Note: the PDK is modified. The flow below ran on ASAP7 with modified .lib files, in which the cells' delays, pin capacitances and power were randomly rescaled. The results are therefore not those of the original ASAP7. The other PDK files (.lef, .gds, wire RC) are unchanged.

**config.mk**
```make
export PLATFORM = asap7
export DESIGN_NAME = noc_switch_allocator
export DESIGN_NICKNAME = d
export VERILOG_FILES = /design/src/rtl/noc_switch_allocator.sv
export SDC_FILE = /design/constraint.sdc
export NUM_CORES = 1
export LEC_CHECK = 0
export BUFFER_PORTS_ARGS = -buffer_cell BUFx4_ASAP7_75t_R
export CORE_UTILIZATION = 45
export CORNER = TC
export CTS_CLUSTER_SIZE = 40
export DETAILED_ROUTE_END_ITERATION = 10
export PLACE_DENSITY = 0.66
export SYNTH_ARGS = -nofsm -noshare
export SYNTH_HDL_FRONTEND = slang
export SYNTH_SLANG_ARGS = --single-unit
export TC_NLDM_LIB_FILES = /design/modified/asap7sc7p5t_AO_RVT_TT_nldm_211120.lib /design/modified/asap7sc7p5t_INVBUF_RVT_TT_nldm_220122.lib /design/modified/asap7sc7p5t_OA_RVT_TT_nldm_211120.lib /design/modified/asap7sc7p5t_SIMPLE_RVT_TT_nldm_211120.lib /design/modified/asap7sc7p5t_SEQ_RVT_TT_nldm_220123.lib
```
**constraint.sdc**
```tcl
# times in ps, capacitances in fF
create_clock -name clk -period 1350 [get_ports clk]
set_input_delay 202.5 -clock clk [delete_from_list [all_inputs] [get_ports clk]]
set_output_delay 202.5 -clock clk [all_outputs]
set_load 1 [all_outputs]
```
**src/rtl/noc_switch_allocator.sv**
```systemverilog
`default_nettype none
// ============================================================================
// noc_switch_allocator : wormhole, round-robin output allocator that drives
//                        the port selects of a 5-port NOC crossbar.
// Revision: 1.0
// ============================================================================
module noc_switch_allocator #(
  parameter int                 NPORTS   = 5,
  parameter int                 SEL_W    = 3,
  parameter logic [SEL_W-1:0]   IDLE_SEL = 3'b111
) (
  input  logic                      clk,
  input  logic                      rst_n,
  input  logic [NPORTS-1:0]         req_valid_i,
  input  logic [NPORTS*SEL_W-1:0]   req_dest_i,
  input  logic [NPORTS-1:0]         req_head_i,
  input  logic [NPORTS-1:0]         req_tail_i,
  input  logic [NPORTS-1:0]         out_ready_i,
  output logic [NPORTS-1:0]         req_ready_o,
  output logic [SEL_W-1:0]          N_port_select,
  output logic [SEL_W-1:0]          S_port_select,
  output logic [SEL_W-1:0]          E_port_select,
  output logic [SEL_W-1:0]          W_port_select,
  output logic [SEL_W-1:0]          L_port_select,
  output logic [NPORTS-1:0]         sel_valid_o,
  output logic                      err_o
);

  typedef enum logic {ST_IDLE = 1'b0, ST_LOCKED = 1'b1} state_t;

  state_t             r_state     [NPORTS];
  state_t             w_state_nxt [NPORTS];
  logic [SEL_W-1:0]   r_owner     [NPORTS];
  logic [SEL_W-1:0]   w_owner_nxt [NPORTS];
  logic [SEL_W-1:0]   r_rr        [NPORTS];
  logic [SEL_W-1:0]   w_rr_nxt    [NPORTS];
  logic [SEL_W-1:0]   w_dest      [NPORTS];
  logic [NPORTS-1:0]  w_cand      [NPORTS];
  logic [SEL_W:0]     w_pick      [NPORTS];
  logic [NPORTS-1:0]  w_owned;
  logic [NPORTS-1:0]  w_xfer;
  logic [NPORTS-1:0]  w_tail_own;

  // Returns {found, index}; scanning backwards leaves the first hit after ptr.
  function automatic logic [SEL_W:0] f_rr_pick(input logic [NPORTS-1:0] cand,
                                               input logic [SEL_W-1:0]  ptr);
    logic [SEL_W:0] res;
    int             idx;
    res = {1'b0, IDLE_SEL};
    for (int k = NPORTS; k >= 1; k--) begin
      idx = (int'(ptr) + k) % NPORTS;
      if (cand[idx]) res = {1'b1, SEL_W'(idx)};
    end
    return res;
  endfunction

  always_comb begin
    for (int i = 0; i < NPORTS; i++) w_dest[i] = req_dest_i[SEL_W*i +: SEL_W];
  end

  always_comb begin
    w_owned = '0;
    for (int o = 0; o < NPORTS; o++)
      for (int i = 0; i < NPORTS; i++)
        if (r_state[o] == ST_LOCKED && r_owner[o] == SEL_W'(i)) w_owned[i] = 1'b1;
  end

  always_comb begin
    req_ready_o = '0;
    w_xfer      = '0;
    w_tail_own  = '0;
    for (int o = 0; o < NPORTS; o++)
      for (int i = 0; i < NPORTS; i++)
        if (r_state[o] == ST_LOCKED && r_owner[o] == SEL_W'(i)) begin
          w_tail_own[o] = req_tail_i[i];
          if (req_valid_i[i] && out_ready_i[o] && w_dest[i] == SEL_W'(o)) begin
            req_ready_o[i] = 1'b1;
            w_xfer[o]      = 1'b1;
          end
        end
  end

  always_comb begin
    err_o = 1'b0;
    for (int i = 0; i < NPORTS; i++)
      if (req_valid_i[i] && req_head_i[i] &&
          (w_dest[i] >= SEL_W'(NPORTS) || w_dest[i] == SEL_W'(i)))
        err_o = 1'b1;
  end

  // U-turns and inputs already held by another output never become candidates.
  always_comb begin
    for (int o = 0; o < NPORTS; o++) begin
      for (int i = 0; i < NPORTS; i++)
        w_cand[o][i] = req_valid_i[i] && req_head_i[i] && (w_dest[i] == SEL_W'(o)) &&
                       (i != o) && !w_owned[i];
      w_pick[o] = f_rr_pick(w_cand[o], r_rr[o]);
    end
  end

  always_comb begin
    for (int o = 0; o < NPORTS; o++) begin
      w_state_nxt[o] = r_state[o];
      w_owner_nxt[o] = r_owner[o];
      w_rr_nxt[o]    = r_rr[o];
      case (r_state[o])
        ST_IDLE: begin
          if (w_pick[o][SEL_W]) begin
            w_state_nxt[o] = ST_LOCKED;
            w_owner_nxt[o] = w_pick[o][SEL_W-1:0];
            w_rr_nxt[o]    = w_pick[o][SEL_W-1:0];
          end
        end
        ST_LOCKED: begin
          if (w_xfer[o] && w_tail_own[o]) begin
            w_state_nxt[o] = ST_IDLE;
            w_owner_nxt[o] = IDLE_SEL;
          end
        end
        default: begin
          w_state_nxt[o] = ST_IDLE;
          w_owner_nxt[o] = IDLE_SEL;
        end
      endcase
    end
  end

  always_ff @(posedge clk) begin
    if (!rst_n) begin
      for (int o = 0; o < NPORTS; o++) begin
        r_state[o] <= ST_IDLE;
        r_owner[o] <= IDLE_SEL;
        r_rr[o]    <= SEL_W'(NPORTS - 1);
      end
    end else begin
      for (int o = 0; o < NPORTS; o++) begin
        r_state[o] <= w_state_nxt[o];
        r_owner[o] <= w_owner_nxt[o];
        r_rr[o]    <= w_rr_nxt[o];
      end
    end
  end

  always_comb begin
    for (int o = 0; o < NPORTS; o++) sel_valid_o[o] = (r_state[o] == ST_LOCKED);
  end

  assign N_port_select = r_owner[0];
  assign S_port_select = r_owner[1];
  assign E_port_select = r_owner[2];
  assign W_port_select = r_owner[3];
  assign L_port_select = r_owner[4];

endmodule
`default_nettype wire

```
**asap7_excerpts/config.mk**
```make
# Excerpt of asap7/config.mk
# A value set with ?= is a default, which the design's own settings replace.
export DONT_USE_CELLS          = *x1p*_ASAP7* *xp*_ASAP7*
export DONT_USE_CELLS          += SDF* ICG*
export PLACE_DENSITY ?= 0.60
export MIN_ROUTING_LAYER       ?= M2
export MIN_CLK_ROUTING_LAYER   ?= M4
export MAX_ROUTING_LAYER       ?= M7
```
**asap7_excerpts/tech.lef**
```lef
# Excerpt of asap7/lef/asap7_tech_1x_201209.lef
LAYER M2
  TYPE ROUTING ;
  DIRECTION HORIZONTAL ;
  WIDTH 0.018 ;
  PITCH 0.045 0.036 ;
END M2
LAYER M3
  TYPE ROUTING ;
  DIRECTION VERTICAL ;
  PITCH 0.036 ;
  WIDTH 0.018 ;
END M3
LAYER M4
  TYPE ROUTING ;
  DIRECTION HORIZONTAL ;
  PITCH 0.048 ;
  WIDTH 0.024 ;
END M4
LAYER M5
  TYPE ROUTING ;
  DIRECTION VERTICAL ;
  PITCH 0.048 ;
  WIDTH 0.024 ;
END M5
LAYER M6
  TYPE ROUTING ;
  DIRECTION HORIZONTAL ;
  PITCH 0.064 ;
  WIDTH 0.032 ;
END M6
LAYER M7
  TYPE ROUTING ;
  DIRECTION VERTICAL ;
  PITCH 0.064 ;
  WIDTH 0.032 ;
  TYPE ROUTING ;
  DIRECTION VERTICAL ;
END M7
# Excerpt of asap7/lef/asap7sc7p5t_28_R_1x_220121a.lef
SITE asap7sc7p5t
  CLASS CORE ;
  SIZE 0.054 BY 0.270 ;
END asap7sc7p5t
```
**asap7_excerpts/setRC.tcl**
```tcl
# Excerpt of asap7/setRC.tcl
# kohm/um and fF/um, for estimates until the routed wires are extracted.
set_layer_rc -layer M2 -resistance 4.62311E-02 -capacitance 1.84542E-01
set_layer_rc -layer M3 -resistance 3.63251E-02 -capacitance 1.53955E-01
set_layer_rc -layer M4 -resistance 2.03083E-02 -capacitance 1.89434E-01
set_layer_rc -layer M5 -resistance 1.93005E-02 -capacitance 1.71593E-01
set_layer_rc -layer M6 -resistance 1.18619E-02 -capacitance 1.76146E-01
set_layer_rc -layer M7 -resistance 1.25311E-02 -capacitance 1.47030E-01
set_wire_rc -signal -resistance 3.23151E-02 -capacitance 1.73323E-01
set_wire_rc -clock -resistance 5.13971E-02 -capacitance 1.44549E-01
```
**asap7_excerpts/modified/cells.lib**
```liberty
/* modified .lib (not the original values) */
/* An excerpt, not the whole library; the values are the modified ones that the flow read. It holds,
   for a selection of cell families, the type with the most total area after synthesis. Some cells
   of the worst setup path after synthesis are included. Delay tables are given for some arcs of
   that path, cut to the rows and columns near its slews and loads. Of an arc's conditions, only
   those that set its delay on the path are kept. Further tables are examples, with their first few
   index points only. Units and nominal conditions, the same in each file, are given once. Other
   cells, attributes and tables are omitted. */
/* /design/modified/asap7sc7p5t_AO_RVT_TT_nldm_211120.lib (modified) */
library (asap7sc7p5t_AO_RVT_TT_nldm_211120) {
  delay_model : table_lookup;
  capacitive_load_unit (1,ff);
  leakage_power_unit : "1pW";
  time_unit : "1ps";
  voltage_unit : "1V";
  nom_voltage : 0.7;
  lu_table_template (delay_template_7x7_x1) {
    variable_1 : input_net_transition;
    variable_2 : total_output_net_capacitance;
  }
  power_lut_template (power_template_7x7_x1) {
    variable_1 : input_transition_time;
    variable_2 : total_output_net_capacitance;
  }
  cell (AO21x1_ASAP7_75t_R) {
    area : 0.08748;
    leakage_power () {
      value : 65.5198;
    }
    pin (Y) {
      direction : output;
      function : "(A1 * A2) + (B)";
      internal_power () {
        related_pin : "B";
        when : "(!A1 * !A2)";
        rise_power (power_template_7x7_x1) {
          index_1 ("5, 10");
          index_2 ("0.72, 1.44, 2.88");
          values ( \
            "0.150597, 0.156638, 0.161583", \
            "0.144399, 0.150098, 0.155225" \
          );
        }
      }
    }
    pin (A1) {
      direction : input;
      capacitance : 0.478181;
      rise_capacitance : 0.478181;
      fall_capacitance : 0.470832;
    }
    pin (A2) {
      direction : input;
      capacitance : 0.490217;
      rise_capacitance : 0.490217;
      fall_capacitance : 0.489865;
    }
    pin (B) {
      direction : input;
      capacitance : 0.490834;
      rise_capacitance : 0.485479;
      fall_capacitance : 0.490834;
    }
  }
  cell (AO221x1_ASAP7_75t_R) {
    area : 0.1458;
    pin (Y) {
      direction : output;
      function : "(A1 * A2) + (B1 * B2) + (C)";
      timing () {
        related_pin : "A2";
        timing_sense : positive_unate;
        timing_type : combinational;
        when : "(A1 * B1 * !B2 * !C)";
        cell_fall (delay_template_7x7_x1) {
          index_1 ("20, 40");
          index_2 ("0.72, 1.44, 2.88");
          values ( \
            "52.4064, 58.1282, 67.5911", \
            "58.5824, 64.3241, 73.7886" \
          );
        }
      }
    }
    pin (A1) {
      direction : input;
      capacitance : 0.405843;
      rise_capacitance : 0.399832;
      fall_capacitance : 0.405843;
    }
    pin (A2) {
      direction : input;
      capacitance : 0.376341;
      rise_capacitance : 0.374437;
      fall_capacitance : 0.376341;
    }
    pin (B1) {
      direction : input;
      capacitance : 0.445339;
      rise_capacitance : 0.445175;
      fall_capacitance : 0.445339;
    }
    pin (B2) {
      direction : input;
      capacitance : 0.41706;
      rise_capacitance : 0.41706;
      fall_capacitance : 0.412288;
    }
    pin (C) {
      direction : input;
      capacitance : 0.414226;
      rise_capacitance : 0.408717;
      fall_capacitance : 0.414226;
    }
  }
}
/* /design/modified/asap7sc7p5t_INVBUF_RVT_TT_nldm_220122.lib (modified) */
library (asap7sc7p5t_INVBUF_RVT_TT_nldm_211120) {
  lu_table_template (delay_template_7x7_x1) {
    variable_1 : input_net_transition;
    variable_2 : total_output_net_capacitance;
  }
  cell (BUFx2_ASAP7_75t_R) {
    area : 0.0729;
    leakage_power () {
      value : 102.319;
    }
    pin (Y) {
      direction : output;
      function : "A";
    }
    pin (A) {
      direction : input;
      capacitance : 0.512908;
      rise_capacitance : 0.512908;
      fall_capacitance : 0.512861;
    }
  }
  cell (BUFx3_ASAP7_75t_R) {
    area : 0.08748;
    pin (Y) {
      direction : output;
      function : "A";
      timing () {
        related_pin : "A";
        timing_sense : positive_unate;
        timing_type : combinational;
        cell_rise (delay_template_7x7_x1) {
          index_1 ("10, 20, 40, 80");
          index_2 ("1.44, 2.88, 5.76, 11.52");
          values ( \
            "25.3198, 28.8646, 35.1083, 46.7778", \
            "30.191, 33.7005, 39.9023, 51.4466", \
            "37.9281, 41.5421, 47.8477, 59.5374", \
            "48.3713, 52.182, 58.546, 70.2448" \
          );
        }
      }
    }
    pin (A) {
      direction : input;
      capacitance : 0.604406;
      rise_capacitance : 0.604406;
      fall_capacitance : 0.604383;
    }
  }
  cell (INVx1_ASAP7_75t_R) {
    area : 0.04374;
    leakage_power () {
      value : 38.8807;
    }
    pin (Y) {
      direction : output;
      function : "!A";
      timing () {
        related_pin : "A";
        timing_sense : negative_unate;
        timing_type : combinational;
        cell_rise (delay_template_7x7_x1) {
          index_1 ("20, 40");
          index_2 ("0.72, 1.44");
          values ( \
            "17.1579, 22.5975", \
            "23.2211, 30.6339" \
          );
        }
      }
    }
    pin (A) {
      direction : input;
      capacitance : 0.762511;
      rise_capacitance : 0.762511;
      fall_capacitance : 0.762166;
    }
  }
}
/* /design/modified/asap7sc7p5t_OA_RVT_TT_nldm_211120.lib (modified) */
library (asap7sc7p5t_OA_RVT_TT_nldm_211120) {
  lu_table_template (delay_template_7x7_x1) {
    variable_1 : input_net_transition;
    variable_2 : total_output_net_capacitance;
  }
  cell (OA21x2_ASAP7_75t_R) {
    area : 0.10206;
    leakage_power () {
      value : 83.5763;
    }
    pin (Y) {
      direction : output;
      function : "(A1 * B) + (A2 * B)";
    }
    pin (A1) {
      direction : input;
      capacitance : 0.549137;
      rise_capacitance : 0.541674;
      fall_capacitance : 0.549137;
    }
    pin (A2) {
      direction : input;
      capacitance : 0.579042;
      rise_capacitance : 0.578085;
      fall_capacitance : 0.579042;
    }
    pin (B) {
      direction : input;
      capacitance : 0.566927;
      rise_capacitance : 0.566927;
      fall_capacitance : 0.55946;
    }
  }
  cell (OA31x2_ASAP7_75t_R) {
    area : 0.2187;
    pin (Y) {
      direction : output;
      function : "(A1 * B1) + (A2 * B1) + (A3 * B1)";
      timing () {
        related_pin : "B1";
        timing_sense : positive_unate;
        timing_type : combinational;
        when : "(A1 * !A2 * !A3)";
        cell_rise (delay_template_7x7_x1) {
          index_1 ("10, 20");
          index_2 ("1.44, 2.88, 5.76");
          values ( \
            "40.3932, 45.9402, 55.2747", \
            "43.6615, 49.2115, 58.5326" \
          );
        }
      }
    }
    pin (A1) {
      direction : input;
      capacitance : 0.872938;
      rise_capacitance : 0.856907;
      fall_capacitance : 0.872938;
    }
    pin (A2) {
      direction : input;
      capacitance : 0.877454;
      rise_capacitance : 0.863029;
      fall_capacitance : 0.877454;
    }
    pin (A3) {
      direction : input;
      capacitance : 1.053;
      rise_capacitance : 1.053;
      fall_capacitance : 1.05155;
    }
    pin (B1) {
      direction : input;
      capacitance : 0.496782;
      rise_capacitance : 0.496782;
      fall_capacitance : 0.489109;
    }
  }
}
/* /design/modified/asap7sc7p5t_SIMPLE_RVT_TT_nldm_211120.lib (modified) */
library (asap7sc7p5t_SIMPLE_RVT_TT_nldm_211120) {
  lu_table_template (delay_template_7x7_x1) {
    variable_1 : input_net_transition;
    variable_2 : total_output_net_capacitance;
  }
  power_lut_template (power_template_7x7_x1) {
    variable_1 : input_transition_time;
    variable_2 : total_output_net_capacitance;
  }
  cell (AND2x2_ASAP7_75t_R) {
    area : 0.08748;
    pin (Y) {
      direction : output;
      function : "(A * B)";
      timing () {
        related_pin : "A";
        timing_sense : positive_unate;
        timing_type : combinational;
        cell_rise (delay_template_7x7_x1) {
          index_1 ("5, 10");
          index_2 ("1.44, 2.88, 5.76");
          values ( \
            "25.5081, 30.2117, 38.3839", \
            "27.0981, 31.7876, 39.9913" \
          );
        }
      }
    }
    pin (A) {
      direction : input;
      capacitance : 0.463993;
      rise_capacitance : 0.463993;
      fall_capacitance : 0.451299;
    }
    pin (B) {
      direction : input;
      capacitance : 0.505269;
      rise_capacitance : 0.504984;
      fall_capacitance : 0.505269;
    }
  }
  cell (AND3x1_ASAP7_75t_R) {
    area : 0.08748;
    leakage_power () {
      value : 67.5092;
    }
    pin (Y) {
      direction : output;
      function : "(A * B * C)";
      internal_power () {
        related_pin : "C";
        rise_power (power_template_7x7_x1) {
          index_1 ("5, 10");
          index_2 ("0.72, 1.44");
          values ( \
            "0.119226, 0.124427", \
            "0.115305, 0.120268" \
          );
        }
      }
    }
    pin (A) {
      direction : input;
      capacitance : 0.566165;
      rise_capacitance : 0.565538;
      fall_capacitance : 0.566165;
    }
    pin (B) {
      direction : input;
      capacitance : 0.530894;
      rise_capacitance : 0.530894;
      fall_capacitance : 0.519457;
    }
    pin (C) {
      direction : input;
      capacitance : 0.530198;
      rise_capacitance : 0.530198;
      fall_capacitance : 0.517706;
    }
  }
  cell (MAJx2_ASAP7_75t_R) {
    area : 0.13122;
    leakage_power () {
      value : 159.279;
    }
    pin (Y) {
      direction : output;
      function : "(A * B) + (A * C) + (B * C)";
      timing () {
        related_pin : "A";
        timing_sense : positive_unate;
        timing_type : combinational;
        cell_rise (delay_template_7x7_x1) {
          index_1 ("5, 10, 20");
          index_2 ("1.44, 2.88");
          values ( \
            "20.9342, 24.649", \
            "22.3593, 26.0666", \
            "25.4841, 29.1769" \
          );
        }
      }
    }
    pin (A) {
      direction : input;
      capacitance : 0.567737;
      rise_capacitance : 0.567391;
      fall_capacitance : 0.567737;
    }
    pin (B) {
      direction : input;
      capacitance : 1.07132;
      rise_capacitance : 1.06283;
      fall_capacitance : 1.07132;
    }
    pin (C) {
      direction : input;
      capacitance : 0.91106;
      rise_capacitance : 0.91106;
      fall_capacitance : 0.910269;
    }
  }
  cell (NAND2x1_ASAP7_75t_R) {
    area : 0.08748;
    leakage_power () {
      value : 69.339;
    }
    pin (Y) {
      direction : output;
      function : "(!A) + (!B)";
      timing () {
        related_pin : "A";
        timing_sense : negative_unate;
        timing_type : combinational;
        cell_rise (delay_template_7x7_x1) {
          index_1 ("5, 10, 20");
          index_2 ("0.72, 1.44, 2.88");
          values ( \
            "16.8109, 21.6129, 30.9789", \
            "19.5899, 24.5495, 33.8842", \
            "25.5161, 30.3823, 39.8327" \
          );
        }
      }
    }
    pin (A) {
      direction : input;
      capacitance : 0.940674;
      rise_capacitance : 0.940674;
      fall_capacitance : 0.906272;
    }
    pin (B) {
      direction : input;
      capacitance : 0.940814;
      rise_capacitance : 0.939401;
      fall_capacitance : 0.940814;
    }
  }
  cell (NOR2x1_ASAP7_75t_R) {
    area : 0.08748;
    leakage_power () {
      value : 64.009;
    }
    pin (Y) {
      direction : output;
      function : "(!A * !B)";
    }
    pin (A) {
      direction : input;
      capacitance : 1.02139;
      rise_capacitance : 0.983018;
      fall_capacitance : 1.02139;
    }
    pin (B) {
      direction : input;
      capacitance : 1.03752;
      rise_capacitance : 1.03752;
      fall_capacitance : 1.035;
    }
  }
  cell (NOR3x1_ASAP7_75t_R) {
    area : 0.16038;
    pin (Y) {
      direction : output;
      function : "(!A * !B * !C)";
      timing () {
        related_pin : "B";
        timing_sense : negative_unate;
        timing_type : combinational;
        cell_fall (delay_template_7x7_x1) {
          index_1 ("20, 40, 80");
          index_2 ("0.72, 1.44");
          values ( \
            "16.2071, 18.9593", \
            "21.5388, 25.0744", \
            "28.8093, 33.8496" \
          );
        }
      }
    }
    pin (A) {
      direction : input;
      capacitance : 1.34216;
      rise_capacitance : 1.34216;
      fall_capacitance : 1.33902;
    }
    pin (B) {
      direction : input;
      capacitance : 1.30377;
      rise_capacitance : 1.25151;
      fall_capacitance : 1.30377;
    }
    pin (C) {
      direction : input;
      capacitance : 1.2599;
      rise_capacitance : 1.20212;
      fall_capacitance : 1.2599;
    }
  }
  cell (OR3x1_ASAP7_75t_R) {
    area : 0.08748;
    leakage_power () {
      value : 46.4297;
    }
    pin (Y) {
      direction : output;
      function : "(A) + (B) + (C)";
      timing () {
        related_pin : "A";
        timing_sense : positive_unate;
        timing_type : combinational;
        cell_rise (delay_template_7x7_x1) {
          index_1 ("5, 10");
          index_2 ("0.72, 1.44, 2.88");
          values ( \
            "15.5665, 19.147, 25.9514", \
            "17.5271, 21.1008, 27.916" \
          );
        }
      }
    }
    pin (A) {
      direction : input;
      capacitance : 0.703896;
      rise_capacitance : 0.703896;
      fall_capacitance : 0.7014;
    }
    pin (B) {
      direction : input;
      capacitance : 0.658144;
      rise_capacitance : 0.644674;
      fall_capacitance : 0.658144;
    }
    pin (C) {
      direction : input;
      capacitance : 0.658484;
      rise_capacitance : 0.643758;
      fall_capacitance : 0.658484;
    }
  }
  cell (XNOR2x2_ASAP7_75t_R) {
    area : 0.16038;
    leakage_power () {
      value : 104.076;
    }
    pin (Y) {
      direction : output;
      function : "(A * B) + (!A * !B)";
      timing () {
        related_pin : "A";
        timing_sense : positive_unate;
        timing_type : combinational;
        when : "B";
        cell_rise (delay_template_7x7_x1) {
          index_1 ("5, 10");
          index_2 ("1.44, 2.88");
          values ( \
            "24.3551, 28.4654", \
            "25.6392, 29.7489" \
          );
        }
      }
    }
    pin (A) {
      direction : input;
      capacitance : 1.01156;
      rise_capacitance : 1.00713;
      fall_capacitance : 1.01156;
    }
    pin (B) {
      direction : input;
      capacitance : 0.977962;
      rise_capacitance : 0.977962;
      fall_capacitance : 0.869201;
    }
  }
}
/* /design/modified/asap7sc7p5t_SEQ_RVT_TT_nldm_220123.lib (modified) */
library (asap7sc7p5t_SEQ_RVT_TT_nldm_220123) {
  lu_table_template (delay_template_7x7) {
    variable_1 : input_net_transition;
    variable_2 : total_output_net_capacitance;
  }
  power_lut_template (passive_power_template_7x1) {
    variable_1 : input_transition_time;
  }
  cell (DFFHQNx1_ASAP7_75t_R) {
    area : 0.2916;
    leakage_power () {
      value : 94.1922;
    }
    pin (QN) {
      direction : output;
      function : "IQN";
      timing () {
        related_pin : "CLK";
        timing_sense : non_unate;
        timing_type : rising_edge;
        cell_rise (delay_template_7x7) {
          index_1 ("5, 10");
          index_2 ("0.72, 1.44");
          values ( \
            "63.7644, 70.3916", \
            "66.1114, 72.746" \
          );
        }
      }
    }
    pin (CLK) {
      direction : input;
      capacitance : 0.526957;
      rise_capacitance : 0.526658;
      fall_capacitance : 0.526957;
      internal_power () {
        when : "(!D * !QN)";
        fall_power (passive_power_template_7x1) {
          index_1 ("5, 10");
          values ( \
            "0.636959, 0.63315" \
          );
        }
      }
    }
    pin (D) {
      direction : input;
      capacitance : 0.620292;
      rise_capacitance : 0.620292;
      fall_capacitance : 0.616834;
    }
    ff (IQN,IQNN) {
      clocked_on : "CLK";
      next_state : "!D";
    }
  }
}
```
The following results are with the modified .lib, not the original.
==> Use of the excerpt's cells after synthesis <==
{ "synth_cell_usage": {"columns": ["lib_cell", "count", "area_um2"], "rows": [
  ["DFFHQNx1", 35, 10.206],
  ["AND3x1", 66, 5.774],
  ["AND2x2", 63, 5.511],
  ["AO21x1", 63, 5.511],
  ["NAND2x1", 52, 4.549],
  ["NOR2x1", 50, 4.374],
  ["OR3x1", 50, 4.374],
  ["OA21x2", 32, 3.266],
  ["AO221x1", 16, 2.333],
  ["BUFx2", 29, 2.114],
  ["INVx1", 46, 2.012],
  ["XNOR2x2", 7, 1.123],
  ["BUFx3", 10, 0.875],
  ["NOR3x1", 5, 0.802],
  ["OA31x2", 3, 0.656],
  ["MAJx2", 4, 0.525],
  ["other types (35)", 300, 35.459],
  ["total", 831, 89.463]
]} }

==> Slew, load and delay along the worst setup path after synthesis <==
Ideal clock, no wire load.
{ "synth_path_start": {"path_type": "input to register", "input_arrival_ps": 202.5} }
{ "synth_path_arcs": {"columns": ["lib_cell", "pins", "edges", "in_slew_ps", "fanout", "load_cap_fF", "cell_delay_ps", "t_out_ps"], "rows": [
  ["AND2x2", "A->Y", "rise->rise", 0.0, 2, 0.88, 22.1, 224.6],
  ["OA31x2", "B1->Y", "rise->rise", 12.3, 1, 0.48, 37.5, 262.1],
  ["AND5x1", "E->Y", "rise->rise", 13.5, 3, 1.74, 59.5, 321.5],
  ["BUFx3", "A->Y", "rise->rise", 32.9, 10, 5.56, 44.6, 366.1],
  ["AND5x1", "E->Y", "rise->rise", 30.9, 1, 0.49, 56.0, 422.1],
  ["AO21x2", "B->Y", "rise->rise", 20.5, 2, 1.41, 33.0, 455.1],
  ["AO221x1", "A2->Y", "rise->rise", 19.9, 4, 3.23, 65.3, 520.3],
  ["NOR3x1", "B->Y", "rise->fall", 55.0, 1, 0.47, 22.8, 543.2],
  ["AO21x1", "A1->Y", "fall->fall", 21.0, 1, 0.60, 38.5, 581.7],
  ["BUFx3", "A->Y", "fall->fall", 14.9, 7, 4.80, 36.8, 618.5],
  ["AO221x1", "A2->Y", "fall->fall", 22.9, 1, 0.76, 53.6, 672.1],
  ["INVx1", "A->Y", "fall->rise", 20.9, 1, 0.62, 16.7, 688.8]
]} }
{ "synth_path_end": {"t_arrival_ps": 688.8, "t_required_ps": 1321.0, "slack_ps": 632.2} }

The following results are with the modified .lib, not the original.
==> results.toml <==
[setup_path]
crit_arrival_ps = 858
r2r_start = "r_owner[0][10]"
critPathMaxStageDelay_ps = 141
reg2reg_to = "r_owner[0][13]"
slowest_stage = "AND5x1"
reg2reg_slack_ps = 564
worstPathRequired_ps = 1422
cp-end-kind = "flop"
cp_max_fo = 21
crit_chain = "NAND2x1 > OR3x1 > AND5x1 > AOI211x1 > OR4x1 > AO21x1 > OA211x2 > AO31x2 > AND2x2 > NAND2x1 > AO21x1"
worstSetupStartpointType = "flop"
reg2reg_depth = 11
crit_type = "flop to flop"

[clock_network]
cts_setup_buffers = 0
cts_buffers = 5
cts_sinks = 35
clockBufferDepth = 2
worstSkewPairLatency_ps = 93
cts_resized = 0
cts_root_buf = "BUFx4"
postCtsHoldBufs = 0
clkSlewWorstSetupHoldPaths_ps = 42
cts_tree = "built"
h-tree-depth = 2

[layout]
final_area_um2 = 95.1
multiInputGateArea_um2 = 71.6
layout-area-overhead-vs-synth_pct = 6.29
final_common_cell = "BUFx4"
fillers = 1086
regArea_um2 = 10.2
fin_nets = 887
diodes = 0
final_cell_mix = "BUFx4, AND3x1, AND2x2, AO21x1, NAND2x1"
drive_above_1_share_pct = 32.5
final_util_pct = 49.2

[power_and_ir_drop]
internal-power_mw = 0.189
powerDensity_mw_per_mm2 = 3710
ir_drop_uv = 1130
pwr-share-comb_pct = 68.1
p_leak_nw = 53.4
pwr-share-seq_pct = 26.0
p_sw_share_pct = 46.4
clkPwrFrac_pct = 5.9
switchingPower_mw = 0.164

[global_routing]
grt_first_pass_wirelength_um = 3830
grt-ovfl-total = 0
grt_pass1_vias = 7358
use_m2_pct = 26.4
grtUsagem4_pct = 3.51
grtUsagem3_pct = 22.9
grt_max_degree = 25
busiest_layer = "M2"
track_usage_pct = 11.4

[placement]
place_area_um2 = 94.3
gp_congestion = 0.645
io_buffers = 62
place.detailed.hpwl_um = 2000

[die]
coreArea_um2 = 193
io_pins = 63
die_y_um = 16.1
die_x_um = 16.1
fp-row-count = 51
dieArea_um2 = 259
initial_core_util_pct = 46.3

[status]
status = "finished clean"

[hold_path]
holdPathStages = 2
min_to = "r_owner[0][8]"
worstHoldPathType = "flop to flop"
hold_start = "r_owner[0][8]"

[timing]
fmax_mhz = 1270
slew_violations = 0
fin_skew_ps = 7.05
rsz0062_at_grt = "no"
period_needed_ps = 786
worst_slew_pin_slew_ps = 229
slew_headroom_pct = 28.5
hold_viol_final = 0
finalSetupViolCount = 0
post-route-period-util_pct = 58.2
fin_setup_tns_ps = 0

[logic_synthesis]
netlist_area_um2 = 89.5
syn-num-nets = 868
seq_area_frac_synth_pct = 11.4
synth_cells = 831
syn_avg_cell_area_um2 = 0.108
ys_types = 51
synthArstFlopShare_pct = 0
yosys_warnings = 4
ys_ff_latch = 35
synth_flop_cell = "DFFHQNx1"

[drt]
num_vias = 8684
drcViolationCount = 0
post_drt_wl_per_cell_um = 2.67
wirelength_um = 2540
initialDrtViolationCount = 309
via_per_inst = 9.11
ant_nets = 0
dr.pass1.iters = 6

[run]
drv_cap = 0
==> cells in the mapped netlist (7+ instances only) <==
| master | instances | share of area [%] |
|---|---|---|
| OR2x2 | 23 | 2.2 |
| BUFx2 | 29 | 2.4 |
| OA22x2 | 8 | 1.3 |
| OR3x1 | 50 | 4.9 |
| OA21x2 | 32 | 3.7 |
| INVx2 | 13 | 0.85 |
| AOI21x1 | 14 | 1.8 |
| OA211x2 | 22 | 2.9 |
| NAND3x1 | 7 | 1.3 |
| AND3x1 | 66 | 6.5 |
| INVx1 | 46 | 2.2 |
| XNOR2x2 | 7 | 1.3 |
| OAI21x1 | 22 | 2.9 |
| AND2x2 | 63 | 6.2 |
| AO221x1 | 16 | 2.6 |
| AND4x1 | 44 | 5.0 |
| BUFx3 | 10 | 0.98 |
| OR5x1 | 9 | 1.2 |
| AO31x2 | 8 | 2.1 |
| DFFHQNx1 | 35 | 11 |
| AO32x1 | 15 | 2.0 |
| NAND2x1 | 52 | 5.1 |
| AND5x1 | 23 | 3.0 |
| AO21x1 | 63 | 6.2 |
| OR4x1 | 38 | 4.3 |
| NOR2x1 | 50 | 4.9 |
==> state kept, by name (all words and copies together), names as in the netlist <==
signal   count
r_owner     15
r_rr        15
r_state      5
==> layout make-up <==
class	instances	share of cell area [%]
clock inverter	3	0.291
clock buffer	5	0.537
multi-input combinational	682	75.3
inverter	63	3.28
sequential	35	10.7
timing repair buffer	63	6.75
tap	102	3.13
==> worst max path at each step <==
stage | start | slack [ps] | end
after floorplan | req_valid_i[0] | 632 | r_rr[0][9]
after global placement | req_valid_i[0] | 487 | r_owner[0][13]
after detailed placement | req_valid_i[0] | 480 | r_owner[0][13]
after CTS | r_owner[0][10] | 572 | r_owner[0][13]
after global routing | r_owner[0][10] | 548 | r_owner[0][13]
final | r_owner[0][10] | 564 | r_owner[0][13]
==> power groups by stage <==
stage,registers [mW],logic (mW),clock network (mW)
floorplan,0.0666,0.238,0
global placement,0.0933,0.238,0
detailed placement,0.0932,0.238,0
CTS,0.0913,0.239,0.0211
global route,0.0934,0.250,0.0220
finish,0.0918,0.240,0.0209
==> critical path, delay by kind of cell (launching register included) <==
family / cells / cell delay (ps)
DFF: 1 / 118
AOI/OAI and AO/OA: 5 / 279
and+or+nand+nor: 6 / 365
==> per-layer routing <==
| metal | routed length, um | share of wire [%] | vias to the layer above |
|---|---|---|---|
| M1 | - | - | 3202 |
| M2 | 887 | 35 | 4629 |
| M3 | 1230 | 49 | 790 |
| M4 | 358 | 14 | 63 |
| M5 | 58 | 2.3 | 0 |
| M6 | 0 | 0 | 0 |
| M7 | 0 | 0 | - |
==> stage by stage <==
stage                     setup slack, ps  hold slack (ps)  instances  total power, mW
after floorplan                       632              120        831            0.305
after global placement                487              129        945            0.331
after detailed placement              480              130        945            0.331
after CTS                             572              130        953            0.351
after global routing                  548              135        953            0.365
final                                 564              131        953            0.353
==> cell families after synthesis <==
family | count (synthesis) | share of synthesized area, %
fa+ha+maj | 4 | 0.587
buf+inv | 114 | 8.57
compound gates | 232 | 31.3
flops | 35 | 11.4
simple gates | 437 | 46.6
xor+xnor | 9 | 1.61
Note: power is estimated with default switching activity, not from simulation.
